<file path="src/rtl/reset_sequencer_pkg.sv">
// Shared types and sizing helpers for the reset sequencer.
//   rs_state_e    : sequencer FSM states
//   cnt_width()   : width of a counter that must hold max(a, b)
//   SOFT_CNT_W/MAX: soft-request counter width and saturation value
package reset_sequencer_pkg;

   typedef enum logic [1:0] {
      ST_ASSERT  = 2'd0,
      ST_HOLD    = 2'd1,
      ST_RELEASE = 2'd2,
      ST_DONE    = 2'd3
   } rs_state_e;

   localparam int unsigned SOFT_CNT_W = 8;
   localparam logic [SOFT_CNT_W-1:0] SOFT_CNT_MAX = 8'd255;

   // Bits needed to represent values 0..max(a, b).
   function automatic int unsigned cnt_width(input int unsigned a, input int unsigned b);
      int unsigned m;
      m = (a > b) ? a : b;
      return $clog2(m + 1);
   endfunction

endpackage

</file>
<file path="src/rtl/reset_sync_chain.sv">
// Reset release synchronizer: asserts asynchronously, releases on the
// SYNC_STAGES-th rising clk edge after async_reset_n goes high.
//   clk           : sequencer clock
//   async_reset_n : board reset, active low
//   sync_release  : high once the release has crossed into the clk domain
module reset_sync_chain #(
   parameter int unsigned SYNC_STAGES = 2
) (
   input  logic clk,
   input  logic async_reset_n,
   output logic sync_release
);

   logic [SYNC_STAGES-1:0] sync_q;

   // Shift a constant 1 through the chain; clear on async assertion.
   always_ff @(posedge clk or negedge async_reset_n) begin
      if (!async_reset_n) begin
         sync_q <= '0;
      end else begin
         sync_q <= {sync_q[SYNC_STAGES-2:0], 1'b1};
      end
   end

   assign sync_release = sync_q[SYNC_STAGES-1];

endmodule

</file>
<file path="src/rtl/reset_sequencer.sv">
// Ordered per-domain reset bring-up with software re-sequence.
//   clk              : clock from the clock generator
//   async_reset_n    : board reset, active low, asynchronous
//   soft_reset_req   : synchronous request to restart the sequence
//   rst_n_out        : per-domain active-low resets, bit 0 released first
//   reset_done       : high once every domain is released
//   soft_reset_count : accepted soft requests, saturating at 255
module reset_sequencer
   import reset_sequencer_pkg::*;
#(
   parameter int unsigned SYNC_STAGES = 2,
   parameter int unsigned HOLD_CYCLES = 16,
   parameter int unsigned STAGE_DELAY = 4,
   parameter int unsigned NUM_DOMAINS = 3
) (
   input  logic                   clk,
   input  logic                   async_reset_n,
   input  logic                   soft_reset_req,
   output logic [NUM_DOMAINS-1:0] rst_n_out,
   output logic                   reset_done,
   output logic [SOFT_CNT_W-1:0]  soft_reset_count
);

   localparam int unsigned CNT_W = cnt_width(HOLD_CYCLES, STAGE_DELAY);
   localparam int unsigned IDX_W = (NUM_DOMAINS > 1) ? $clog2(NUM_DOMAINS) : 1;
   localparam logic [IDX_W-1:0] IDX_FIRST = IDX_W'((NUM_DOMAINS > 1) ? 1 : 0);

   rs_state_e               state_q, state_d;
   logic [CNT_W-1:0]        cnt_q, cnt_d;
   logic [IDX_W-1:0]        idx_q, idx_d;
   logic [NUM_DOMAINS-1:0]  rst_d;
   logic                    done_d;
   logic [SOFT_CNT_W-1:0]   soft_cnt_d;

   logic                    sync_release;
   logic                    soft_accept;
   logic                    hold_tick;
   logic [CNT_W-1:0]        hold_cnt;
   logic                    hold_end;
   logic                    stage_end;
   logic                    last_stage;

   reset_sync_chain #(
      .SYNC_STAGES (SYNC_STAGES)
   ) u_sync (
      .clk           (clk),
      .async_reset_n (async_reset_n),
      .sync_release  (sync_release)
   );

   // The edge on which ASSERT sees sync_release already counts as the
   // first HOLD cycle, so the hold window starts on edge SYNC_STAGES.
   always_comb begin
      soft_accept = soft_reset_req && (state_q != ST_ASSERT);
      hold_tick   = (state_q == ST_HOLD) || ((state_q == ST_ASSERT) && sync_release);
      hold_cnt    = (state_q == ST_ASSERT) ? '0 : cnt_q;
      hold_end    = hold_tick && (hold_cnt == CNT_W'(HOLD_CYCLES - 1));
      stage_end   = (state_q == ST_RELEASE) && (cnt_q == CNT_W'(STAGE_DELAY - 1));
      last_stage  = (idx_q == IDX_W'(NUM_DOMAINS - 1));
   end

   // State register plus registered outputs and counters.
   always_ff @(posedge clk or negedge async_reset_n) begin
      if (!async_reset_n) begin
         state_q          <= ST_ASSERT;
         cnt_q            <= '0;
         idx_q            <= '0;
         rst_n_out        <= '0;
         reset_done       <= 1'b0;
         soft_reset_count <= '0;
      end else begin
         state_q          <= state_d;
         cnt_q            <= cnt_d;
         idx_q            <= idx_d;
         rst_n_out        <= rst_d;
         reset_done       <= done_d;
         soft_reset_count <= soft_cnt_d;
      end
   end

   // Next-state logic; an accepted soft request overrides any release.
   always_comb begin
      state_d = state_q;
      if (soft_accept) begin
         state_d = ST_HOLD;
      end else begin
         case (state_q)
            ST_ASSERT, ST_HOLD: begin
               if (hold_end) begin
                  state_d = (NUM_DOMAINS == 1) ? ST_DONE : ST_RELEASE;
               end else if (hold_tick) begin
                  state_d = ST_HOLD;
               end
            end
            ST_RELEASE: begin
               if (stage_end && last_stage) begin
                  state_d = ST_DONE;
               end
            end
            ST_DONE: state_d = ST_DONE;
            default: state_d = ST_ASSERT;
         endcase
      end
   end

   // Next values of counters and registered outputs.
   always_comb begin
      cnt_d      = cnt_q;
      idx_d      = idx_q;
      rst_d      = rst_n_out;
      done_d     = reset_done;
      soft_cnt_d = soft_reset_count;
      if (soft_accept) begin
         cnt_d  = '0;
         rst_d  = '0;
         done_d = 1'b0;
         if (soft_reset_count != SOFT_CNT_MAX) begin
            soft_cnt_d = soft_reset_count + SOFT_CNT_W'(1);
         end
      end else if (hold_end) begin
         cnt_d    = '0;
         idx_d    = IDX_FIRST;
         rst_d[0] = 1'b1;
         if (NUM_DOMAINS == 1) begin
            done_d = 1'b1;
         end
      end else if (hold_tick) begin
         cnt_d = hold_cnt + CNT_W'(1);
      end else if (state_q == ST_RELEASE) begin
         if (stage_end) begin
            cnt_d = '0;
            for (int unsigned i = 0; i < NUM_DOMAINS; i++) begin
               if (idx_q == IDX_W'(i)) begin
                  rst_d[i] = 1'b1;
               end
            end
            if (last_stage) begin
               done_d = 1'b1;
            end else begin
               idx_d = idx_q + IDX_W'(1);
            end
         end else begin
            cnt_d = cnt_q + CNT_W'(1);
         end
      end
   end

endmodule

</file>
<file path="config.mk">
export PLATFORM = ihp-sg13g2
export DESIGN_NAME = reset_sequencer
export DESIGN_NICKNAME = d
export VERILOG_FILES = /design/src/rtl/reset_sequencer_pkg.sv /design/src/rtl/reset_sync_chain.sv /design/src/rtl/reset_sequencer.sv
export SDC_FILE = /design/constraint.sdc
export NUM_CORES = 1
export LEC_CHECK = 0
export BUFFER_PORTS_ARGS = -buffer_cell sg13g2_buf_2
export CORE_AREA = 25 25 88 91
export DETAILED_ROUTE_END_ITERATION = 7
export DIE_AREA = 0 0 113 116
export PLACE_DENSITY = 0.74
export SYNTH_ARGS = -nofsm -noshare
export SYNTH_HDL_FRONTEND = slang
export SYNTH_HIERARCHICAL = 1
export SYNTH_SLANG_ARGS = --single-unit
</file>
<file path="constraint.sdc">
create_clock -name clk -period 1.3 [get_ports clk]
set_input_delay 0.195 -clock clk [delete_from_list [all_inputs] [get_ports clk]]
set_output_delay 0.195 -clock clk [all_outputs]
set_load 0.005 [all_outputs]
</file>
-- Yosys cells after proc, flatten, opt, wreduce, memory -nomap -nowiden
Cells that the tools add are included.
Widths: inputs -> output; s select.
- $add $sub $neg: 4
- equal/unequal tests: 15
- mux-type cells: 30
- bitwise operators: 1
- reductions and logical operators: 26
- operator list (kind ; number):
    $mux 5 ; 6
    $mux 2 ; 10
    $reduce_and 5->1 ; 3
    $reduce_bool 2->1 ; 7
    $mux 3 ; 4
    $add 5x1->5 const B ; 2
    $mux 1 ; 9
    $reduce_bool 3->1 ; 3
    $add 8x1->8 const B ; 1
    $ne 8x8->1 const B ; 1
    $eq 2x2->1 const B ; 3
    $ne 2x2->1 const B ; 3
    $ne 3x2->1 const B ; 2
    $pmux 2 s3 ; 1
    $eq 5x2->1 const B ; 1
    $eq 5x4->1 const B ; 1
    $logic_and 1x1->1 ; 5
    $eq 2x1->1 const B ; 2
    $logic_not 2->1 ; 2
    $ne 4x4->1 const B ; 1
    $reduce_and 2->1 ; 2
    $reduce_and 4->1 ; 1
    $reduce_bool 4->1 ; 1
    $add 2x1->2 const B ; 1
    other kinds (4) ; 4
- flip-flop bits (word level): 23
- output and inout bits: 12
- word-level logic and storage cells: 85

-- Longest topological paths before layout
Gate-level depths: netlist of run 1.
- word-level depth: 7
- mapped depth: 5

-- Hierarchy
Netlist of run 1, hierarchy kept.
- by module, submodules not included (module ; instances ; cells an instance ; area each (um2) ; seq. area each (um2)):
    reset_sequencer ; 1 ; 110 ; 1896.0 ; 979.8
    reset_sync_chain ; 1 ; 3 ; 105.2 ; 98.0

-- Least setup slack after synthesis of run 1
Ideal clock, no wire load.
- path type: register to register
- start: register cnt_q[0]
- end: register idx_q[1]
- setup time: 0.122 ns
- data arrival time: 0.804 ns
- path slack: 0.374 ns
- cell stages (with the launch flop): 5
- path buffers: 0
- clock period less this slack: 0.926 ns
- cells stage by stage: dfrbpq_1 nand4_1 nor4_1 nor2_1 mux2_1
- word-level cells in the longest chain between the ends: 5
- elaborated cells between the ends (all ways): 11
- ends and longest elaborated chain (element ; line ; source):
    from (decl) ; reset_sequencer.sv:29 ; logic [CNT_W-1:0] cnt_q, cnt_d;
    from (signal assigned) ; reset_sequencer.sv:73 ; cnt_q <= cnt_d;
    $mux 5 ; reset_sequencer.sv:56 ; hold_cnt = (state_q == ST_ASSERT) ? '0 : cnt_q;
    $eq 5x4->1 ; reset_sequencer.sv:57 ; hold_end = hold_tick && (hold_cnt == CNT_W'(HOLD_CYCLES - 1));
    $logic_and 1x1->1 ; reset_sequencer.sv:57 ;
    $ne 2x2->1 (no source line), or another cell as far along ; - ;
    $reduce_and 5->1 (no source line) ; - ;
    to (signal assigned) ; reset_sequencer.sv:74 ; idx_q <= idx_d;
    to (decl) ; reset_sequencer.sv:30 ; logic [IDX_W-1:0] idx_q, idx_d;
Several ways; a longest one is shown, not always the timed one.
A chain may end at the register's enable or synchronous reset.

-- Worst setup path in the final report of run 1
- start: register cnt_q[0]
- end: register idx_q[0]
The elaborated chain is that of the path after synthesis.

==> results of run 1 <==
[critical path: stages, from the launching register on]
cell      delay [ps]
dfrbpq_1         290
nand4_1          250
nor3_1           230
a221oi_1         120
nor2b_1           70
[power by group through the flow]
stage	registers (W)	clock network (W)	logic [W]
5_1_grt	0.00108	0.000259	0.000204
4_1_cts	0.00108	0.000232	0.000182
6_report	0.00108	0.000218	0.000176
3_3_place_gp	0.00109	0	0.000177
2_1_floorplan	0.00108	0	0.0000875
3_5_place_dp	0.00109	0	0.000181
[cell usage in the layout (no fill, tap or decap), types with 3 or more instances in the layout]
master	instances
nor3_1	5
mux2_1	5
inv_1	10
or2_1	3
buf_2	19
a21oi_1	10
nand2b_1	3
nand2_1	4
dfrbpq_1	22
nand3_1	4
o21ai_1	9
buf_1	5
nor4_1	3
nor2_1	13
[flip-flops by register name, indices dropped and copies added (netlist names)]
name and count:
soft_reset_count 8, cnt_q 5, idx_q 2, rst_n_out 2, state_q 2, u_sync/sync_q 2
reset_done 1
[cell type report]
cell class / count / area, um^2
multi-input cells: 79 / 818
clock buffers: 5 / 45.4
clock inverters: 2 / 10.9
repair buffers: 19 / 163
tie cells: 1 / 7.26
flip-flops and latches: 22 / 1080
fillers: 223 / 1840
inverters: 8 / 43.5
[cell families (layout without fill, tap and decap cells)]
kind of cell,count (synthesis),after routing,share of synthesized area (%)
AND/OR/NAND/NOR,49,49,23.6
AO/OA/AOI/OAI,22,22,10.6
flip-flops,22,22,53.9
buffers and inverters,11,34,4.90
other,1,1,0.363
XOR/XNOR,3,3,2.18
multiplexers,5,5,4.53
[through the flow]
| step | hold WS (ps) | cells | power [W] |
|---|---|---|---|
| finish | 175 | 136 | 0.00147 |
| global route | 151 | 136 | 0.00155 |
| CTS | 157 | 136 | 0.00149 |
| detailed placement | 199 | 129 | 0.00127 |
| global placement | 202 | 129 | 0.00126 |
| floorplan | 184 | 113 | 0.00117 |
[routing by layer]
layer   global-route usage (%)  vias up  wire length, um
Metal1                       -      450                -
Metal2                    9.39      356             1810
Metal3                    5.40       18             1250
Metal4                   0.316        0               91
Metal5                       0        -                0
[path summary, 6_finish.rpt]
| kind | end | depth (start not counted) |
|---|---|---|
| min in group asynchronous | u_sync/sync_q[0] | 1 |
| max in group asynchronous | soft_reset_count[7] | 2 |
| min reg2reg | u_sync/sync_q[1] | 0 |
| min | state_q[1] | 2 |
| max reg2reg | idx_q[0] | 4 |
| max | idx_q[0] | 4 |
==> key figures, run 1 <==
Placed design
  • DP Wirelength: approximately 2.5 mm
  • Placed cell area: about 2100 um^2
  • Setup WS pre-CTS: 240 ps
  • GP Congestion: 0.470
  • # port buffers: 14

Clock network
  • # resized after CTS: 0
  • H-tree depth: 2
  • Clock Latency Late Sink: 190 ps
  • Clk sink count: 22
  • Hold_buf cts: 0
  • # Post-CTS Setup Buffers: 0
  • CTS tree: done
  • Root Driver: buf_2
  • Clock buffer count from CTS: 5
  • Deepest clock path buffer count: 2
  • Worst-path clk slew: roughly 60 ps

Power and ir drop
  • P_sw: around 0.00028 W
  • P_leak: around 130 nW
  • Logic pwr share: 12.0%
  • Int Pwr: 0.00119 W
  • Seq pwr share: 73.2%
  • Worst ir drop on vdd: 4.40 mV
  • Pwr Density: 679 nW/um^2
  • Switching part of the total: 19.1%
  • Clk pwr share: about 15%

Critical path
  • Required @ worst endpoint: 1370 ps
  • CP startpoint kind: register
  • Crit Reg-Reg Startpoint: cnt_q[0]
  • Endpoint type of the worst setup path: register
  • CP startpoint: cnt_q[0]
  • Critical path peak fanout: 8
  • Setup slack, reg-to-reg: 220 ps
  • Worst path arrival time: 1150 ps
  • Kind of critical path: register to register

Global route
  • Global-route wire length before repair: 5.34 mm
  • Largest net degree at the start of global routing: 9
  • Total gr overflow: 0
  • GRT Total Usage: 3.67%
  • Initial antenna violation count: 0
  • Vias in the first global route: 877

Layout
  • Design area: approximately 2200 um^2
  • Ant. Diodes: 0
  • Share of cells above drive strength 1: roughly 18%
  • Final #Nets: 139
  • Area Overhead vs Synth: 8.25%
  • Core Util, Final: 54.0%

Logic synthesis
  • Ys flop type: dfrbpq_1
  • Fraction of the yosys area taken by sequential cells: 53.9%
  • Mapped Cells: between 100 and 150
  • Post-synth cell types: 31
  • Syn_area_per_cell: 17.7 um^2
  • FF+latch count, synth: 22
  • Top-count cell post-synth: dfrbpq_1
  • Ys Warns: 4
  • Top cells by count, synth: dfrbpq_1, nor2_1, a21oi_1
  • Syn Nets: 116
  • Area leader, netlist: dfrbpq_1
  • Top cell type's share of synthesized area: 53.9%
  • Cell Area, Synth: around 2000 um^2
  • Largest cells by area after synthesis: dfrbpq_1, nor2_1, a21oi_1

Timing
  • Final period util: 83.0%
  • Hold Vio Cnt, Final: 0
  • Setup TNS: 0 ps
  • Max-slew violation count: 0
  • Final WS setup: 221 ps
  • Worst slew pin tran: 281 ps
  • Slew margin rel.: 88.8%
  • Final min period: 1080 ps
  • Skew final: around 4.7 ps
  • Final setup violation count: 0
  • Max-fanout violation count: 0
  • Unrepaired setup endpoints after global routing: false
  • Max Clk Rate: 927 MHz

Die
  • Core Box Area: 4010 um^2
  • Ports: 15
  • Die height: 116 um
  • Initial Util: around half
  • Well Taps: 0
  • DIE AREA: 13,100 um^2
  • Num rows: 17
  • Die Width: 113 um

Drt
  • DRT Pass-1 Iters: 4
  • Total Wirelength: 3.15 mm
  • WL per Instance: roughly 23 um
  • DRC Markers: 0
  • Vias/cell: 6.06
  • Post-route ant nets: 0
  • Iter 0 DRT Violations: 40
  • DR vias: 824

Job
  • Max-cap violation count: 0

Worst hold path
  • Hold Path Class: input port to register
  • Hold Startpoint: soft_reset_req

Run status
  • Status: finished clean
No activity file was read; power rests on OpenSTA's default activity.
==> run 2, diff against run 1 <==
- ABC_AREA: not set -> 1
- CORE_AREA: 25 25 88 91 -> not set
- CORE_MARGIN: not set -> 25
- CORE_UTILIZATION: not set -> 51
- DIE_AREA: 0 0 113 116 -> not set
- PLACE_DENSITY: 0.74 -> 0.77
- clock period: 1.3 -> 0.9 ns (I/O delays scaled with it)
==> key figures, run 2 <==
Run status
  • Status: finished with violations
  • Failing checks: setup timing

Logic synthesis
  • Largest family of logic cells by synthesized area: simple AND/OR/NAND/NOR gates
  • Syn Nets: 131 (+13%)
  • Top cells by count, synth: nand2_1, dfrbpq_1, nand3_1
  • Syn_area_per_cell: 15.4 um^2 (-13%)
  • Largest cells by area after synthesis: dfrbpq_1, nand2_1, nand3_1
  • FF+latch count, synth: 22 (unchanged)
  • Compound-Gate Fraction of Synth Area: 8.81% (-1.8 points)
  • Fraction of the yosys area taken by sequential cells: 54.5% (+0.69 points)
  • Simple-gate portion of the synthesized area: 28.0% (+4.4 points)
  • Mapped Cells: 128 (+13%)
  • Cell Area, Synth: 1980 um^2 (-1.3%)
  • Ys flop type: dfrbpq_1
  • Post-synth cell types: 22 (-29%)
  • Area leader, netlist: dfrbpq_1
  • Top-count cell post-synth: nand2_1
  • Mux contribution to synthesized area: 0.918% (-3.6 points)
  • Post-synthesis xor/xnor area fraction: 2.20% (+0.028 points)
  • Ys Warns: 4 (unchanged)
  • Top cell type's share of synthesized area: 54.5% (+0.69 points)

Timing
  • Hold slack: 173 ps (-2.10 ps)
  • Hold Vio Cnt, Final: 0 (unchanged)
  • Skew final: 8.88 ps (+4.20 ps)
  • Final setup violation count: 16 (+16)
  • Max Clk Rate: 1040 MHz (+12%)
  • Slew margin rel.: 93.3% (+4.6 points)
  • Unrepaired setup endpoints after global routing: true
  • Max-fanout violation count: 0 (unchanged)
  • Final min period: 963 ps (-116 ps)
  • Final WS setup: -62.7 ps (-284 ps)
  • Max-slew violation count: 0 (unchanged)
  • Worst slew pin tran: 167 ps (-115 ps)
  • Final period util: 107% (+24 points)

Critical path
  • Endpoint type of the worst setup path: register
  • Critical path peak fanout: 7 (-1)
  • Setup slack, reg-to-reg: -60 ps (-280 ps)
  • Required @ worst endpoint: 970 ps (-400 ps)
  • Kind of critical path: register to register
  • CP startpoint kind: register
  • CP startpoint: state_q[1]
  • Worst r2r path cells: 7 (+3)
  • Worst path arrival time: 1030 ps (-120 ps)
  • R2R Path End: soft_reset_count[6]
  • Crit Reg-Reg Startpoint: state_q[1]

Drt
  • Wl on Metal2: 2.03 mm (+12%)
  • Metal4 wire len: 252 um (+180%)
  • Post-route ant nets: 0 (unchanged)
  • WL per Instance: 19.2 um (-17%)
  • DRC Markers: 0 (unchanged)
  • DRT Pass-1 Iters: 4 (unchanged)
  • Iter 0 DRT Violations: 55 (+38%)
  • Total Wirelength: 3.84 mm (+22%)
  • Metal3 wire len: 1.56 mm (+25%)
  • DR vias: 1,096 (+33%)
  • Vias/cell: 5.48 (-9.6%)

Die
  • Die height: 112 um (-3.2%)
  • Well Taps: 0 (unchanged)
  • Ports: 15 (unchanged)
  • Core Box Area: 3720 um^2 (-7.3%)
  • Die Width: 112 um (-0.67%)
  • Initial Util: 53.2% (+3.3 points)
  • Num rows: 16 (-1)
  • DIE AREA: 12,600 um^2 (-3.9%)

Layout
  • Commonest non-fill, non-tap cell in the layout: buf_1
  • Design area: 2630 um^2 (+21%)
  • Core Util, Final: 70.7% (+17 points)
  • FILL cells: 181 (-19%)
  • Share of cells above drive strength 1: 27.5% (+9.1 points)
  • Most flops, register: soft_reset_count
  • Area Overhead vs Synth: 33.0%
  • Non-Filler Instances: 200 (+47%)
  • Ant. Diodes: 0 (unchanged)
  • Max FFs per register: 8 (unchanged)
  • Final #Nets: 203 (+46%)
  • Biggest regs: soft_reset_count (8), cnt_q (5)
  • Commonest cells after routing, fill and taps aside: buf_1, buf_2, nand3_1

Global route
  • Vias in the first global route: 1,025 (+17%)
  • GRT Total Usage: 4.27% (+0.60 points)
  • Initial antenna violation count: 0 (unchanged)
  • Global-route wire length before repair: 5.95 mm (+11%)
  • Largest net degree at the start of global routing: 9 (unchanged)
  • Total gr overflow: 0 (unchanged)

Clock network
  • Clock Latency Late Sink: 200 ps (about the same)
  • Root Driver: buf_2
  • Worst-path clk slew: 70 ps (about the same)
  • Clock buffer count from CTS: 5 (unchanged)
  • Deepest clock path buffer count: 2 (unchanged)
  • H-tree depth: 2 (unchanged)
  • Clk sink count: 22 (unchanged)
  • CTS tree: done

Power and ir drop
  • Worst ir drop on vdd: 4.17 mV (-5.3%)
  • P_leak: 82.0 nW (-35%)
  • Pwr Density: 827 nW/um^2 (+22%)
  • Pwr Total: 0.00217 W (+48%)

Placed design
  • DP Wirelength: 2.73 mm (+10%)
  • Placed cell area: 2360 um^2 (+12%)
  • GP Congestion: 0.505 (+7.3%)
  • # port buffers: 14 (unchanged)
  • Placed Instances: 175 (+36%)

Job
  • Max-cap violation count: 0 (unchanged)

Worst hold path
  • Hold Path Stages: 3 (+1)
  • Hold path endpoint: state_q[1]
  • Hold Startpoint: soft_reset_req
  • Hold Path Class: input port to register
==> run 2: cell types whose count changed in the layout (fill, tap and decap cells not counted), moves of 4 or more <==
cell | previous run | this run
mux2_1 | 5 | 1
buf_1 | 5 | 45
inv_1 | 10 | 14
nand3_1 | 4 | 17
dfrbpq_1 | 22 | 14
nand2_2 | 1 | 9
buf_2 | 19 | 26
nor2_1 | 13 | 4
dfrbpq_2 | 0 | 8
nand2_1 | 4 | 16
==> run 2: final cells by class <==
class	count	area (um^2)	share of cell area [%]
clock inverter	2	10.9	0.414
timing repair buffer	67	532	20.2
sequential	22	1090	41.6
clock buffer	5	45.4	1.73
multi-input combinational	87	842	32.0
tie	1	7.26	0.276
inverter	16	98.0	3.73
==> run 2: how the worst max path moves through the flow <==
stage / to
floorplan: soft_reset_count[1]
global placement: cnt_q[2]
detailed placement: cnt_q[2]
CTS: soft_reset_count[2]
global route: cnt_q[4]
finish: soft_reset_count[6]
==> run 2: worst max-delay path, stage by stage (launching register included) <==
cell      delay [ps]
dfrbpq_2         240
o21ai_1           90
buf_2            100
inv_2             50
buf_1             90
nand2_2          100
buf_2            110
a21oi_2           60
==> run 2: kinds of logic (layout without fill, tap and decap cells) <==
family / after synthesis / after routing
buf+inv: 18 / 90
mux: 1 / 1
simple gates: 64 / 64
other cells: 1 / 1
compound gates: 19 / 19
flops: 22 / 22
xor+xnor: 3 / 3
==> run 2: power breakdown <==
part	internal, W	switching, W
clock network	0.000118	0.000197
logic	0.000177	0.000188
registers	0.00145	0.0000416
total	0.00175	0.000427
==> run 2: layer usage <==
metal   vias up  track usage (%)  share of wire, %
Metal1      580                -                 -
Metal2      472             11.6                53
Metal3       44             6.09                41
Metal4        0           0.0763               6.6
Metal5        -                0                 0
==> run 2: stage by stage <==
| step | setup TNS [ps] | setup WS (ps) |
|---|---|---|
| final | -451 | -62.7 |
| after global routing | -1990 | -157 |
| after CTS | -267 | -45.6 |
| after detailed placement | -471 | -98.0 |
| after global placement | -114 | -53.3 |
| after floorplan | -579 | -110 |
==> run 2: what timing repair did <==
action | CTS | global route
hold buffers | 0 | 0
pin swaps | 6 | 8
resized for setup | 12 | 15
setup endpoints to repair | 19 | 20
setup buffers | 8 | 11
cloned | 0 | 0
==> run 3, diff against run 2 <==
- BUFFER_PORTS_ARGS: -buffer_cell sg13g2_buf_2 -> not set
- CAP_MARGIN: not set -> 20
- CORE_AREA: not set -> 25 25 88 91
- CORE_MARGIN: 25 -> not set
- CORE_UTILIZATION: 51 -> not set
- DIE_AREA: not set -> 0 0 113 116
- DONT_BUFFER_PORTS: not set -> 1
- PLACE_DENSITY: 0.77 -> 0.71
- clock period: 0.9 -> 0.8 ns (I/O delays scaled with it)
==> key figures, run 3 (synthesis gave the netlist of run 2 again) <==
Timing
  • Final min period: 998 ps (+35.1 ps)
  • Max Clk Rate: 1000 MHz (-3.5%)
  • Final setup violation count: 42 (+26)
  • Skew final: 5.39 ps (-3.50 ps)
  • Slew margin rel.: 75.6% (-18 points)
  • Max-fanout violation count: 1 (+1)
  • Final period util: 125% (+18 points)
  • Hold slack: 68.3 ps (-105 ps)
  • Max-slew violation count: 0 (unchanged)
  • Final WS setup: -198 ps (-135 ps)
  • Worst slew pin tran: 611 ps (+444 ps)
  • Unrepaired setup endpoints after global routing: true
  • Hold Vio Cnt, Final: 0 (unchanged)

Drt
  • DRT Pass-1 Iters: 4 (unchanged)
  • DR vias: 1,091 (-0.46%)
  • Vias/cell: 5.40 (-1.4%)
  • Post-route ant nets: 0 (unchanged)
  • WL per Instance: 19.3 um (+0.58%)
  • DRC Markers: 0 (unchanged)
  • Total Wirelength: 3.90 mm (+1.6%)
  • Iter 0 DRT Violations: 88 (+60%)

Critical path
  • Worst path arrival time: 1080 ps (+50 ps)
  • Kind of critical path: register to register
  • Endpoint type of the worst setup path: register
  • Critical path peak fanout: 4 (-3)
  • CP startpoint kind: register
  • Critical Path Max Stage Delay: 200 ps (-40 ps)
  • Required @ worst endpoint: 880 ps (-90 ps)
  • CP Cell Sequence: nand3_1 -> nor3_2 -> buf_1 -> buf_1 -> xor2_1 -> nand3_1 -> nand2_1
  • Crit-path slowest cell: dfrbpq_2

Power and ir drop
  • P_leak: 97.6 nW (+19%)
  • Switching part of the total: 20.1% (+0.44 points)
  • P_sw: 0.000489 W (+15%)
  • Int Pwr: 0.00195 W (+11%)
  • Logic pwr share: 15.8% (-1.0 points)
  • Seq pwr share: 68.5% (-0.2 points)
  • Pwr Density: 912 nW/um^2 (+10%)
  • Clk pwr share: 15.7% (+1.2 points)
  • Worst ir drop on vdd: 6.69 mV (+61%)

Clock network
  • Deepest clock path buffer count: 2 (unchanged)
  • Root Driver: buf_2
  • Clock buffer count from CTS: 5 (unchanged)
  • H-tree depth: 2 (unchanged)
  • Clk sink count: 22 (unchanged)
  • CTS tree: done
  • Worst-path clk slew: 70 ps (about the same)
  • Clock Latency Late Sink: 200 ps (about the same)

Die
  • Die Width: 113 um (+0.67%)
  • Initial Util: 49.3% (-3.9 points)
  • Die height: 116 um (+3.3%)
  • Num rows: 17 (+1)
  • Well Taps: 0 (unchanged)
  • Ports: 15 (unchanged)
  • Core Box Area: 4010 um^2 (+7.9%)
  • DIE AREA: 13,100 um^2 (+4.0%)

Run status
  • Status: finished with violations
  • Failing checks: fanout limit, setup timing

Job
  • Max-cap violation count: 0 (unchanged)

Layout
  • Max FFs per register: 8 (unchanged)
  • Commonest non-fill, non-tap cell in the layout: buf_1
  • Multi-input logic area: 875 um^2 (+3.9%)
  • Sequential Area: 1090 um^2 (unchanged)
  • Final #Nets: 204 (+0.49%)
  • FILL cells: 206 (+14%)
  • Share of cells above drive strength 1: 23.3% (-4.2 points)
  • Commonest cells after routing, fill and taps aside: buf_1, nand3_1, nand2_1, dfrbpq_1, inv_1
  • Area Overhead vs Synth: 35.2%
  • Biggest regs: soft_reset_count (8), cnt_q (5)
  • Most flops, register: soft_reset_count
  • Core Util, Final: 66.6% (-4.1 points)
  • Non-Filler Instances: 202 (+1.0%)
  • Ant. Diodes: 0 (unchanged)

Worst hold path
  • Hold Path Class: input port to register

Placed design
  • GP Congestion: 0.492 (-2.6%)
  • # port buffers: 0 (-14)
  • Setup WS pre-CTS: -146 ps (-47.8 ps)
  • Placed Instances: 168 (-4.0%)
  • DP Wirelength: 2.68 mm (-2.0%)

Global route
  • Largest net degree at the start of global routing: 23 (+14)
  • GRT Total Usage: 4.38% (+0.11 points)
  • Total gr overflow: 0 (unchanged)
  • Initial antenna violation count: 0 (unchanged)
  • Global-route wire length before repair: 6.46 mm (+8.5%)
  • Vias in the first global route: 1,038 (+1.3%)
[run 3: changes by cell type in the layout (fill, tap and decap cells not counted), moves of 2 or more]
| cell | before | now |
|---|---|---|
| nand2_1 | 16 | 14 |
| dlygate4sd3_1 | 0 | 2 |
| a21oi_1 | 9 | 6 |
| a21oi_2 | 2 | 5 |
| buf_1 | 45 | 60 |
| nand2_2 | 9 | 11 |
| buf_2 | 26 | 11 |
[run 3: worst max-delay path, delay by kind of cell, from the launching register on]
kind                      cells  cell delay, ps
and+or+nand+nor               4             390
DFF                           1             200
buffers and inverters         2             180
xor gates and xnor gates      1             110
[run 3: area by class of cell]
class                           count  area share, %
Sequential cell                    22           40.9
Multi-Input combinational cell     87           32.7
Timing Repair Buffer               68           19.8
Inverter                           16           3.87
Clock buffer                        6           1.97
Clock inverter                      2          0.408
Tie cell                            1          0.272
[run 3: what timing repair did]
action / CTS / global route
setup endpoints to repair: 20 / 20
setup buffers: 17 / 8
hold buffers: 1 / 1
hold endpoints to repair: 1 / 22
resized for setup: 20 / 10
pin swaps: 11 / 10
[run 3: path summary, 6_finish.rpt]
kind	from	to	slack, ps	cells past startpoint
worst max-delay path	soft_reset_count[2]	soft_reset_count[5]	-200	7
min in group asynchronous	async_reset_n	cnt_q[1]	950	1
worst min-delay path	soft_reset_req	cnt_q[4]	70	3
max in group asynchronous	async_reset_n	soft_reset_count[0]	-180	1
worst min register to register	u_sync/sync_q[0]	u_sync/sync_q[1]	210	0
worst max register to register	soft_reset_count[2]	soft_reset_count[5]	-200	7
[run 3: power groups by stage]
| stage | Clock [W] | Sequential (W) | Combinational, W |
|---|---|---|---|
| after floorplan | 0 | 0.00173 | 0.000177 |
| after global placement | 0 | 0.00169 | 0.000329 |
| after detailed placement | 0 | 0.00169 | 0.000347 |
| after CTS | 0.000390 | 0.00167 | 0.000368 |
| after global routing | 0.000443 | 0.00167 | 0.000438 |
| final | 0.000381 | 0.00167 | 0.000385 |
[run 3: per-stage QoR]
stage	setup TNS (ps)	total power, W	instance area (um^2)
finish	-6200	0.00244	2670
global route	-8780	0.00255	2670
CTS	-2080	0.00242	2570
detailed placement	-2220	0.00204	2300
global placement	-1440	0.00202	2300
floorplan	-1480	0.00191	2000
[run 3: routing by layer]
layer	vias to the layer above	wire (um)	global-route usage, %
Metal1	582	-	-
Metal3	35	1510	6.13
Metal2	474	2200	12.0
Metal4	0	189	0
Metal5	-	0	0
